--- config.mk ---
export PLATFORM = asap7
export DESIGN_NAME = fetch_stage
export DESIGN_NICKNAME = d
export VERILOG_FILES = /design/src/rtl/cpu_types_pkg.sv /design/src/rtl/fetch_hold_buf.sv /design/src/rtl/fetch_stage.sv
export SDC_FILE = /design/constraint.sdc
export NUM_CORES = 1
export LEC_CHECK = 0
export BUFFER_PORTS_ARGS = -buffer_cell BUFx4_ASAP7_75t_R
export CORE_MARGIN = 0.75
export CORE_UTILIZATION = 50
export CORNER = TC
export CTS_CLUSTER_SIZE = 28
export DETAILED_ROUTE_END_ITERATION = 10
export PLACE_DENSITY = 0.77
export SLEW_MARGIN = 20
export SYNTH_ARGS = -nofsm -noshare
export SYNTH_HDL_FRONTEND = slang
export SYNTH_SLANG_ARGS = --single-unit
--- constraint.sdc ---
# times in ps, capacitances in fF
create_clock -name CLK -period 390 [get_ports CLK]
set_input_delay 58.5 -clock CLK [delete_from_list [all_inputs] [get_ports CLK]]
set_output_delay 58.5 -clock CLK [all_outputs]
set_load 0.5 [all_outputs]
--- src/rtl/cpu_types_pkg.sv ---
// Shared core types: machine word and the fetch-stage state encoding.
package cpu_types_pkg;
  typedef logic [31:0] word_t;

  typedef enum logic [1:0] {FETCH, HOLD, DRAIN, HALTED} fetch_state_t;

  localparam word_t PC_INIT_DEF = 32'h0000_0000;

  // Branch/jump targets are always word aligned.
  function automatic word_t align_pc(input word_t a);
    return {a[31:2], 2'b00};
  endfunction
endpackage

--- src/rtl/fetch_hold_buf.sv ---
// One-entry skid register holding a fetched instruction and its PC+4
// while IF/ID is stalled.
module fetch_hold_buf
  import cpu_types_pkg::*;
(
  input  logic  clk_i,
  input  logic  rst_ni,
  input  logic  load_i,
  input  logic  clear_i,
  input  word_t instr_i,
  input  word_t pc4_i,
  output word_t instr_o,
  output word_t pc4_o
);
  word_t instr_q, pc4_q;

  always_ff @(posedge clk_i) begin
    if (!rst_ni || clear_i) begin
      instr_q <= '0;
      pc4_q   <= '0;
    end else if (load_i) begin
      instr_q <= instr_i;
      pc4_q   <= pc4_i;
    end
  end

  assign instr_o = instr_q;
  assign pc4_o   = pc4_q;
endmodule

--- src/rtl/fetch_stage.sv ---
// MIPS instruction-fetch stage: PC, icache request, IF/ID handoff, and
// handling of misses, stalls, redirects and halt.
module fetch_stage
  import cpu_types_pkg::*;
#(
  parameter word_t PC_INIT = PC_INIT_DEF
) (
  input  logic  CLK,
  input  logic  nRST,
  input  logic  ihit,
  input  word_t imemload,
  output logic  iREN,
  output word_t imemaddr,
  input  logic  stall,
  input  logic  redirect,
  input  word_t redirect_pc,
  input  logic  halt,
  output word_t instr_o,
  output word_t pc_4_o,
  output logic  if_valid,
  output word_t fetch_count
);
  fetch_state_t state_q, state_d;
  word_t        pc_q, pc_d, pend_q, pend_d, cnt_q, cnt_d;
  word_t        pc_plus4, tgt, hold_instr, hold_pc4;
  logic         hold_ld, hold_clr;

  assign pc_plus4 = pc_q + 32'd4;
  assign tgt      = align_pc(redirect_pc);

  fetch_hold_buf u_hold (
    .clk_i   (CLK),
    .rst_ni  (nRST),
    .load_i  (hold_ld),
    .clear_i (hold_clr),
    .instr_i (imemload),
    .pc4_i   (pc_plus4),
    .instr_o (hold_instr),
    .pc4_o   (hold_pc4)
  );

  always_comb begin
    state_d  = state_q;
    pc_d     = pc_q;
    pend_d   = pend_q;
    cnt_d    = cnt_q;
    hold_ld  = 1'b0;
    hold_clr = 1'b0;
    iREN     = 1'b0;
    imemaddr = pc_q;
    instr_o  = '0;
    pc_4_o   = '0;
    if_valid = 1'b0;
    unique case (state_q)
      FETCH: begin
        iREN    = 1'b1;
        instr_o = imemload;
        pc_4_o  = pc_plus4;
        if (halt) begin
          state_d = HALTED;
        end else if (redirect) begin
          // A hit under redirect is a wrong-path word: drop it.
          if (ihit) pc_d = tgt;
          else begin
            pend_d  = tgt;
            state_d = DRAIN;
          end
        end else if (ihit) begin
          if_valid = 1'b1;
          pc_d     = pc_plus4;
          if (stall) begin
            hold_ld = 1'b1;
            state_d = HOLD;
          end else begin
            cnt_d = cnt_q + 32'd1;
          end
        end
      end
      HOLD: begin
        instr_o = hold_instr;
        pc_4_o  = hold_pc4;
        if (halt) begin
          hold_clr = 1'b1;
          state_d  = HALTED;
        end else if (redirect) begin
          pc_d    = tgt;
          state_d = FETCH;
        end else begin
          if_valid = 1'b1;
          if (!stall) begin
            cnt_d   = cnt_q + 32'd1;
            state_d = FETCH;
          end
        end
      end
      DRAIN: begin
        // Keep the old request up so the outstanding miss can retire.
        iREN = 1'b1;
        if (halt) begin
          state_d = HALTED;
        end else if (redirect) begin
          if (ihit) begin
            pc_d    = tgt;
            state_d = FETCH;
          end else begin
            pend_d = tgt;
          end
        end else if (ihit) begin
          pc_d    = pend_q;
          state_d = FETCH;
        end
      end
      HALTED: ;
      default: state_d = FETCH;
    endcase
  end

  always_ff @(posedge CLK) begin
    if (!nRST) begin
      state_q <= FETCH;
      pc_q    <= PC_INIT;
      pend_q  <= '0;
      cnt_q   <= '0;
    end else begin
      state_q <= state_d;
      pc_q    <= pc_d;
      pend_q  <= pend_d;
      cnt_q   <= cnt_d;
    end
  end

  assign fetch_count = cnt_q;
endmodule
==> key figures, run 1 <==
Clock tree
  – TritonCTS Buffers: 17
  – Reg clk slew, reported paths: 19 ps
  – Clock H-tree levels: 4
  – Worst-skew pair later-pin latency: 89 ps
  – Hold_buf cts: 0
  – Root buf cell: BUFx4
  – Clock Sinks: 160
  – Deepest clock path buffer count: 2
  – CTS tree: done

Worst setup path
  – Critical-path cell list: OR4x1 -> OR5x2 -> BUFx6f -> OR4x1 -> NAND2x1 -> AND3x1 -> OA21x2 -> BUFx6f
  – Critical Path Sink Type: primary output
  – Worst setup path end: pc_4_o[29]
  – Crit Path Max Fanout: 5
  – R2r setup slk: 24 ps
  – Req. time, crit path: 332 ps
  – Critical path arrival: 408 ps
  – Slowest CP cell: OR5x2
  – Crit Reg-Reg Endpoint: imemaddr[28]$_SDFFE_PN0P_
  – Worst r2r src: imemaddr[6]$_SDFFE_PN0P_
  – Worst-case reg-to-reg path depth: 11
  – CP startpoint kind: flip-flop
  – Critical Path Max Stage Delay: 61 ps
  – Crit path from: imemaddr[10]$_SDFFE_PN0P_
  – Crit Path Class: flip-flop to primary output

STA
  – Fmax: 2140 MHz
  – Total negative slack: -1432 ps
  – Rel. slew slack: 0.518
  – Period utilisation layout: 1.20
  – Fin crit period: 467 ps
  – Final WS setup: -76.7 ps
  – Worst Skew: 9.86 ps
  – Final setup fails: 25
  – RSZ-0062 raised after global routing: true
  – Hold Vio Cnt, Final: 0
  – Slew Viols, Final: 0
  – Measured slew at the worst slew-check pin: 154 ps

Global routing
  – Largest net degree at the start of global routing: 93
  – Overall Global Routing Usage: 0.114
  – Gr ovfl total: 0
  – First-pass GRT wire length: 4.55 mm
  – Vias in the first global route: 9344

Flow run
  – Number of max-cap violations: 0

Logic synthesis
  – Largest cells by area after synthesis: DFFHQNx1 36%, OA211x2 13%, NAND2x1 10%
  – Seq/Total Area, Yosys: 0.363
  – Area fraction in compound gates after synthesis: 0.271
  – Syn Area/Cell: 0.127 sq um
  – Cells after Synth: 1012
  – Most common cell in the netlist: DFFHQNx1
  – Synth async-reset ratio: 0
  – Most area-hungry cell type in the Yosys netlist: DFFHQNx1
  – YS warnings: 1
  – Simple-gate portion of the synthesized area: 0.236
  – Ys flop type: DFFHQNx1
  – Distinct cells, synth: 30
  – Post-synth top cells: 160 x DFFHQNx1, 149 x NAND2x1, 144 x OA211x2, 104 x INVx1, 83 x BUFx2
  – Post-synth top area share: 0.363
  – Largest family of logic cells by synthesized area: compound AO/OA/AOI/OAI gates
  – Syn nets: 1082
  – Synthesized area: 128 sq um
  – Adder-Cell Fraction of Synth Area: 0
  – #FFs+latches synth: 160
  – Xor-xnor portion of the synthesized cell area: 0.0462

Floorplan
  – Die area: 307 sq um
  – Row cnt: 59
  – Core area: 255 sq um
  – Starting density of the core: 0.505
  – Die width: 17.5 um
  – Die Ht: 17.5 um
  – Ports: 200

Detailed routing
  – DR vias: 10300
  – Post-route ant nets: 0
  – Final wirelength: 2.94 mm
  – Vias per inst: 7.62
  – Wirelength per Cell: 2.16 um
  – DR iter-0 viols: 348
  – Pre-antenna DRT Iters: 4
  – DR DRC count: 0

Place
  – Placed Area: 150 sq um
  – Port Buffers: 197
  – Gpl congestion: 0.565
  – Post-DP HPWL: 2.01 mm

Pwr
  – Power per standard cell area: 7910 mW/mm^2
  – Max VDD drop: 3.62 mV
  – Total power: 1.28 mW
  – Pleak: 171 nW

Layout
  – Share of post-route cells with drive strength above 1: 0.498
  – # nets final: 1297
  – Final Cell Area: 162 sq um
  – ANT cells: 0
  – Area grow syn2layout: 25.7%

Min path
  – Min-Delay Path Class: input port to flip-flop

Status
  – Violated checks: negative setup slack
  – Status: finished, violations left
sequential cells by signal, summed over array words and instances, names as in the netlist:
register        cells
imemaddr           32
u_hold.instr_o     32
pend_q             30
state_q             2
u_hold.pc4_o       32
fetch_count        32
worst max-delay path, delay by kind of cell (launching register included):
| family | cells | cell delay (ps) |
|---|---|---|
| flip-flops | 1 | 54 |
| AND/OR/NAND/NOR | 5 | 198 |
| AO/OA/AOI/OAI | 1 | 25 |
| buffers and inverters | 2 | 40 |
cell families after synthesis:
family / after synthesis
XOR/XNOR: 37
buffers and inverters: 188
flip-flops: 160
AND/OR/NAND/NOR: 337
AO/OA/AOI/OAI: 290
per-layer routing:
layer,up-vias,global-route usage,wire (um)
M7,-,0,0
M6,0,0,1
M5,2,0.0319,97
M4,133,0.0335,316
M3,682,0.219,1390
M2,5547,0.277,1130
M1,3983,-,-
cell type report:
cell class,instances,area [sq um]
timing repair buffer,280,29.0
clock inverter,9,1.17
tap,118,3.44
sequential,160,46.7
clock buffer,23,5.31
inverter,104,4.61
fill,1311,93.1
multi-input combinational,664,71.3
report_power, final:
| group | switching, mW | internal [mW] |
|---|---|---|
| Combinational | 0.107 | 0.138 |
| Clock | 0.211 | 0.303 |
| Sequential | 0.0121 | 0.507 |
| Total | 0.330 | 0.948 |
stage by stage:
stage | setup WS (ps) | hold WS, ps | utilization | std cells
CTS | -81.8 | 6.56 | 0.629 | 1346
detailed placement | -0.827 | 51.6 | 0.588 | 1283
global placement | 3.87 | 51.2 | 0.588 | 1283
finish | -76.7 | 6.37 | 0.634 | 1358
global route | -90.7 | 2.04 | 0.634 | 1358
floorplan | 8.41 | 49.8 | - | 1012
how the worst min path moves through the flow:
stage | startpoint | end | slack, ps | depth (start not counted)
final | halt | state_q[0]$_SDFFE_PN0P_ | 6 | 2
after global routing | imemload[7] | u_hold.instr_o[7]$_SDFFE_PP0P_ | 2 | 2
after CTS | halt | state_q[1]$_SDFFE_PN0P_ | 7 | 2
after detailed placement | u_hold.pc4_o[20]$_SDFFE_PP0P_ | u_hold.pc4_o[20]$_SDFFE_PP0P_ | 52 | 1
after global placement | u_hold.pc4_o[20]$_SDFFE_PP0P_ | u_hold.pc4_o[20]$_SDFFE_PP0P_ | 51 | 1
after floorplan | u_hold.pc4_o[22]$_SDFFE_PP0P_ | u_hold.pc4_o[22]$_SDFFE_PP0P_ | 50 | 1
layout by cell type (no fill, tap or decap), types with 13 or more instances in the layout:
cell	count
AND2x2	48
AND3x1	20
AO21x1	32
BUFx10	16
BUFx3	72
BUFx4	174
BUFx6f	29
DFFHQNx1	158
INVx1	102
NAND2x1	149
NOR2x1	21
OA211x2	144
OA21x2	29
OAI21x1	17
OAI22x1	13
OR2x2	18
OR3x1	41
OR4x1	21
XNOR2x2	37
repair_timing:
item                       CTS  global route
setup endpoints to repair   60            49
setup buffers               31            14
resized for setup           48            14
pin swaps                   33            30
Power figures use the tool's default switching activity.
==> run 2, diff against run 1 <==
Settings changed: ABC_AREA set to 1, CORE_UTILIZATION 50 to 30, CTS_CLUSTER_SIZE 28 to unset, PLACE_DENSITY 0.77 to unset.
==> key figures, run 2 <==
Logic synthesis
  – Cells after Synth: 1189
  – Post-synth top cells: 161 x INVx1, 160 x DFFHQNx1, 99 x NAND2x1, 85 x AOI21x1, 84 x OA21x2
  – Ys flop type: DFFHQNx1
  – Largest family of logic cells by synthesized area: compound AO/OA/AOI/OAI gates
  – Syn nets: 1259
  – Most common cell in the netlist: INVx1
  – Distinct cells, synth: 42
  – Most area-hungry cell type in the Yosys netlist: DFFHQNx1
  – Synth async-reset ratio: 0
  – Simple-gate portion of the synthesized area: 0.242
  – Seq/Total Area, Yosys: 0.318
  – Area fraction in compound gates after synthesis: 0.316
  – #FFs+latches synth: 160
  – Post-synth top area share: 0.318
  – Xor-xnor portion of the synthesized cell area: 0.0197
  – Syn Area/Cell: 0.123 sq um
  – Synthesized area: 147 sq um
  – YS warnings: 1
  – Largest cells by area after synthesis: DFFHQNx1 32%, AOI21x1 6.8%, NAND2x1 5.9%
  – Adder-Cell Fraction of Synth Area: 0

Clock tree
  – Hold_buf cts: 0
  – TritonCTS Buffers: 17
  – Clock H-tree levels: 4
  – Worst-skew pair later-pin latency: 84 ps
  – Reg clk slew, reported paths: 14 ps
  – Deepest clock path buffer count: 2
  – CTS tree: done
  – Clock Sinks: 160
  – Root buf cell: BUFx8

Pwr
  – Max VDD drop: 5.43 mV
  – Pleak: 188 nW
  – Power per standard cell area: 8660 mW/mm^2
  – Total power: 1.63 mW

STA
  – Slew Viols, Final: 0
  – Hold Vio Cnt, Final: 0
  – RSZ-0062 raised after global routing: true
  – Hold Slack: 13.0 ps
  – Period utilisation layout: 1.04
  – Final WS setup: -17.4 ps
  – Final setup fails: 27
  – Worst Skew: 8.42 ps
  – Fin crit period: 407 ps
  – Measured slew at the worst slew-check pin: 187 ps
  – Fmax: 2450 MHz
  – Rel. slew slack: 0.417
  – Total negative slack: -255 ps

Global routing
  – First-pass GRT wire length: 5.97 mm
  – Largest net degree at the start of global routing: 51
  – Overall Global Routing Usage: 0.0864
  – Vias in the first global route: 10500
  – Gr ovfl total: 0

Place
  – Placed Area: 167 sq um
  – Gpl congestion: 0.548
  – Place WS: 22.1 ps
  – Post-DP HPWL: 2.90 mm
  – Port Buffers: 197
  – Inst Count DP: 1490

Layout
  – ANT cells: 0
  – # nets final: 1522
  – Commonest non-fill, non-tap cells in the layout: 174 x BUFx4, 156 x DFFHQNx1, 148 x INVx1, 114 x BUFx3, 85 x AOI21x1
  – Final Non-Filler Cells: 1627
  – Area grow syn2layout: 28.6%
  – Commonest non-fill, non-tap cell in the layout: BUFx4
  – Share of post-route cells with drive strength above 1: 0.414
  – Final Core Density: 0.390
  – Final Cell Area: 189 sq um

Floorplan
  – Die width: 23.6 um
  – Core area: 483 sq um
  – Die area: 557 sq um
  – Starting density of the core: 0.304
  – Die Ht: 23.6 um
  – Row cnt: 81
  – Ports: 200

Worst setup path
  – CP startpoint kind: flip-flop
  – Critical Path Sink Type: primary output
  – Crit Path Class: flip-flop to primary output
  – Req. time, crit path: 332 ps
  – Crit Path Max Fanout: 6
  – Critical path arrival: 349 ps

Flow run
  – Number of max-cap violations: 0

Detailed routing
  – DR iter-0 viols: 198
  – Post-route ant nets: 0
  – Pre-antenna DRT Iters: 4
  – M3 wire len: 1.81 mm
  – DR DRC count: 0
  – Wirelength per Cell: 2.48 um
  – WL M2: 1.67 mm
  – DR vias: 12000
  – Vias per inst: 7.36
  – WL M4: 420 um
  – Final wirelength: 4.04 mm

Status
  – Violated checks: negative setup slack
  – Status: finished, violations left

Min path
  – Min-Delay Path Class: input port to flip-flop
## run 2: timing repair
action                                 in CTS  in global routing
pin swaps                                  47                 42
setup endpoints to repair                  30                 60
setup buffers                              72                 33
resized for setup                          72                 16
endpoints found under the hold margin       0                  0
## run 2: cells by family (layout without fill, tap and decap cells)
family	Yosys count	in the layout
AOI/OAI and AO/OA	404	404
xor gates and xnor gates	18	18
buffers and inverters	258	534
DFF	160	160
and+or+nand+nor	349	349
## run 2: final timing paths
path | from | endpoint | slack [ps] | cells past startpoint
max | imemaddr[2]$_SDFFE_PN0P_ | pc_4_o[27] | -17 | 9
min | redirect_pc[14] | imemaddr[14]$_SDFFE_PN0P_ | 13 | 3
max reg2reg | state_q[0]$_SDFFE_PN0P_ | imemaddr[1]$_SDFFE_PN0P_ | 63 | 6
min reg2reg | u_hold.pc4_o[4]$_SDFFE_PP0P_ | u_hold.pc4_o[4]$_SDFFE_PP0P_ | 56 | 1
## run 2: final cells by class
cell class | instances | area [sq um]
clock buffers | 25 | 7.89
well taps | 162 | 4.72
repair buffers | 327 | 32.8
fillers | 2269 | 294
inverters | 175 | 8.22
multi-input cells | 771 | 87.0
flip-flops and latches | 160 | 46.7
clock inverters | 7 | 1.21
## run 2: routing by layer
layer,share of wire,up-vias,track usage
M1,-,4577,-
M2,0.41,6540,0.205
M3,0.45,707,0.155
M4,0.10,158,0.0388
M5,0.035,0,0.0271
M6,0,0,0
M7,0,-,0
## run 2: worst max-delay path: stages (launching register included)
cell,delay [ps]
DFFHQNx1,61
NOR2x2,20
NAND2x2,21
NOR2x2,28
AND3x4,43
BUFx6f,21
NAND3x2,13
NAND2x1,16
OAI22x1,16
BUFx4f,25
## run 2: where the power goes
group / switching [mW] / internal (mW) / leakage, nW
clock network: 0.243 / 0.448 / 13.5
registers: 0.0176 / 0.524 / 35.6
logic: 0.208 / 0.192 / 138
==> run 3, diff against run 2 <==
Settings changed: ABC_AREA 1 to unset.
==> key figures, run 3 (synthesis gave the netlist of run 1 again) <==
Floorplan
  – Ports: 200
  – Die width: 22.2 um
  – Core area: 424 sq um
  – Starting density of the core: 0.303
  – Die area: 493 sq um
  – Row cnt: 76
  – Die Ht: 22.2 um

Detailed routing
  – WL M2: 1.43 mm
  – Final wirelength: 3.40 mm
  – DR DRC count: 0
  – Wirelength per Cell: 2.45 um
  – DR iter-0 viols: 335
  – M3 wire len: 1.52 mm
  – Pre-antenna DRT Iters: 4
  – DR vias: 10400
  – Vias per inst: 7.46
  – WL M4: 327 um
  – Post-route ant nets: 0

Worst setup path
  – Worst r2r src: state_q[0]$_SDFFE_PN0P_
  – R2r setup slk: -8 ps
  – CP startpoint kind: flip-flop
  – Crit Path Class: flip-flop to primary output
  – Worst-case reg-to-reg path depth: 6
  – Critical path arrival: 410 ps
  – Crit Path Max Fanout: 5
  – Req. time, crit path: 332 ps
  – Crit Reg-Reg Endpoint: u_hold.instr_o[29]$_SDFFE_PP0P_
  – Critical Path Sink Type: primary output

Clock tree
  – CTS tree: done
  – Deepest clock path buffer count: 2
  – Clock Sinks: 160
  – TritonCTS Buffers: 17
  – Reg clk slew, reported paths: 17 ps
  – Root buf cell: BUFx4
  – Clock H-tree levels: 4
  – Worst-skew pair later-pin latency: 88 ps

STA
  – Hold Slack: 10.4 ps
  – Slew Viols, Final: 0
  – Fin crit period: 469 ps
  – Hold Vio Cnt, Final: 0
  – RSZ-0062 raised after global routing: true
  – Fmax: 2130 MHz
  – Final WS setup: -78.9 ps
  – Period utilisation layout: 1.20
  – Worst Skew: 6.21 ps
  – Measured slew at the worst slew-check pin: 260 ps
  – Total negative slack: -1499 ps
  – Final setup fails: 43
  – Rel. slew slack: 0.187

Global routing
  – Largest net degree at the start of global routing: 93
  – Gr ovfl total: 0
  – Overall Global Routing Usage: 0.0828
  – First-pass GRT wire length: 5.07 mm
  – Vias in the first global route: 9110

Min path
  – Min-Delay Path Class: input port to flip-flop
  – Worst Hold Path EP: pend_q[13]$_SDFFE_PN0P_
  – Hold path depth: 2
  – Worst Min Path Start: redirect_pc[13]

Layout
  – ANT cells: 0
  – # nets final: 1292
  – Final Cell Area: 161 sq um
  – Commonest non-fill, non-tap cell in the layout: BUFx4
  – Share of post-route cells with drive strength above 1: 0.498
  – Area grow syn2layout: 25.7%
  – Commonest non-fill, non-tap cells in the layout: 171 x BUFx4, 158 x DFFHQNx1, 148 x NAND2x1, 144 x OA211x2, 102 x INVx1

Pwr
  – Total power: 1.22 mW
  – Power per standard cell area: 7560 mW/mm^2
  – Max VDD drop: 3.35 mV
  – Pleak: 168 nW

Place
  – Post-DP HPWL: 2.35 mm
  – Gpl congestion: 0.577
  – Place WS: -1.78 ps
  – Port Buffers: 197
  – Placed Area: 152 sq um

Status
  – Status: finished, violations left
  – Violated checks: negative setup slack

Flow run
  – Number of max-cap violations: 0
[run 3: how the worst max path moves through the flow]
| stage | slack (ps) | to | depth (start not counted) | start |
|---|---|---|---|---|
| floorplan | 8 | pc_4_o[29] | 7 | imemaddr[5]$_SDFFE_PN0P_ |
| global placement | 1 | pc_4_o[29] | 7 | imemaddr[4]$_SDFFE_PN0P_ |
| detailed placement | -2 | pc_4_o[29] | 7 | imemaddr[4]$_SDFFE_PN0P_ |
| CTS | -88 | pc_4_o[29] | 7 | imemaddr[6]$_SDFFE_PN0P_ |
| global route | -95 | pc_4_o[29] | 7 | imemaddr[5]$_SDFFE_PN0P_ |
| finish | -79 | pc_4_o[29] | 7 | imemaddr[5]$_SDFFE_PN0P_ |
[run 3: cell type report]
class / count / area (sq um)
Multi-Input combinational cell: 665 / 71.4
Tap cell: 152 / 4.43
Inverter: 104 / 4.59
Fill cell: 2021 / 263
Clock inverter: 9 / 1.05
Sequential cell: 160 / 46.7
Timing Repair Buffer: 274 / 28.9
Clock buffer: 23 / 4.43
[run 3: timing repair]
item / CTS / global route
setup buffers: 21 / 5
endpoints found under the hold margin: 0 / 2
gates cloned: 1 / 1
hold buffers: 0 / 1
pin swaps: 34 / 35
endpoints found under the setup margin: 60 / 78
gates resized for setup: 49 / 14
[run 3: where the power goes]
part           internal (mW)  switching [mW]  total, mW
combinational          0.141           0.110      0.251
clock                  0.246           0.203      0.449
sequential             0.508          0.0121      0.520
total                  0.895           0.325       1.22
[run 3: layer usage]
metal	global-route usage	share of wire	vias to the layer above
M1	-	-	3977
M2	0.204	0.42	5651
M3	0.150	0.45	588
M4	0.0269	0.096	135
M5	0.0266	0.037	0
M6	0	0	0
M7	0	0	-
[run 3: critical path, stage by stage, from the launching register on]
cell      delay, ps
DFFHQNx1         54
OR5x1            63
OR5x2            68
OR4x1            45
NAND2x1          21
AND3x1           30
OA21x2           23
BUFx6f           16
[run 3: stage by stage]
stage                     cells  utilization
final                      1387        0.380
after CTS                  1380        0.377
after global routing       1387        0.380
after global placement     1326        0.357
after floorplan            1012            -
after detailed placement   1326        0.357
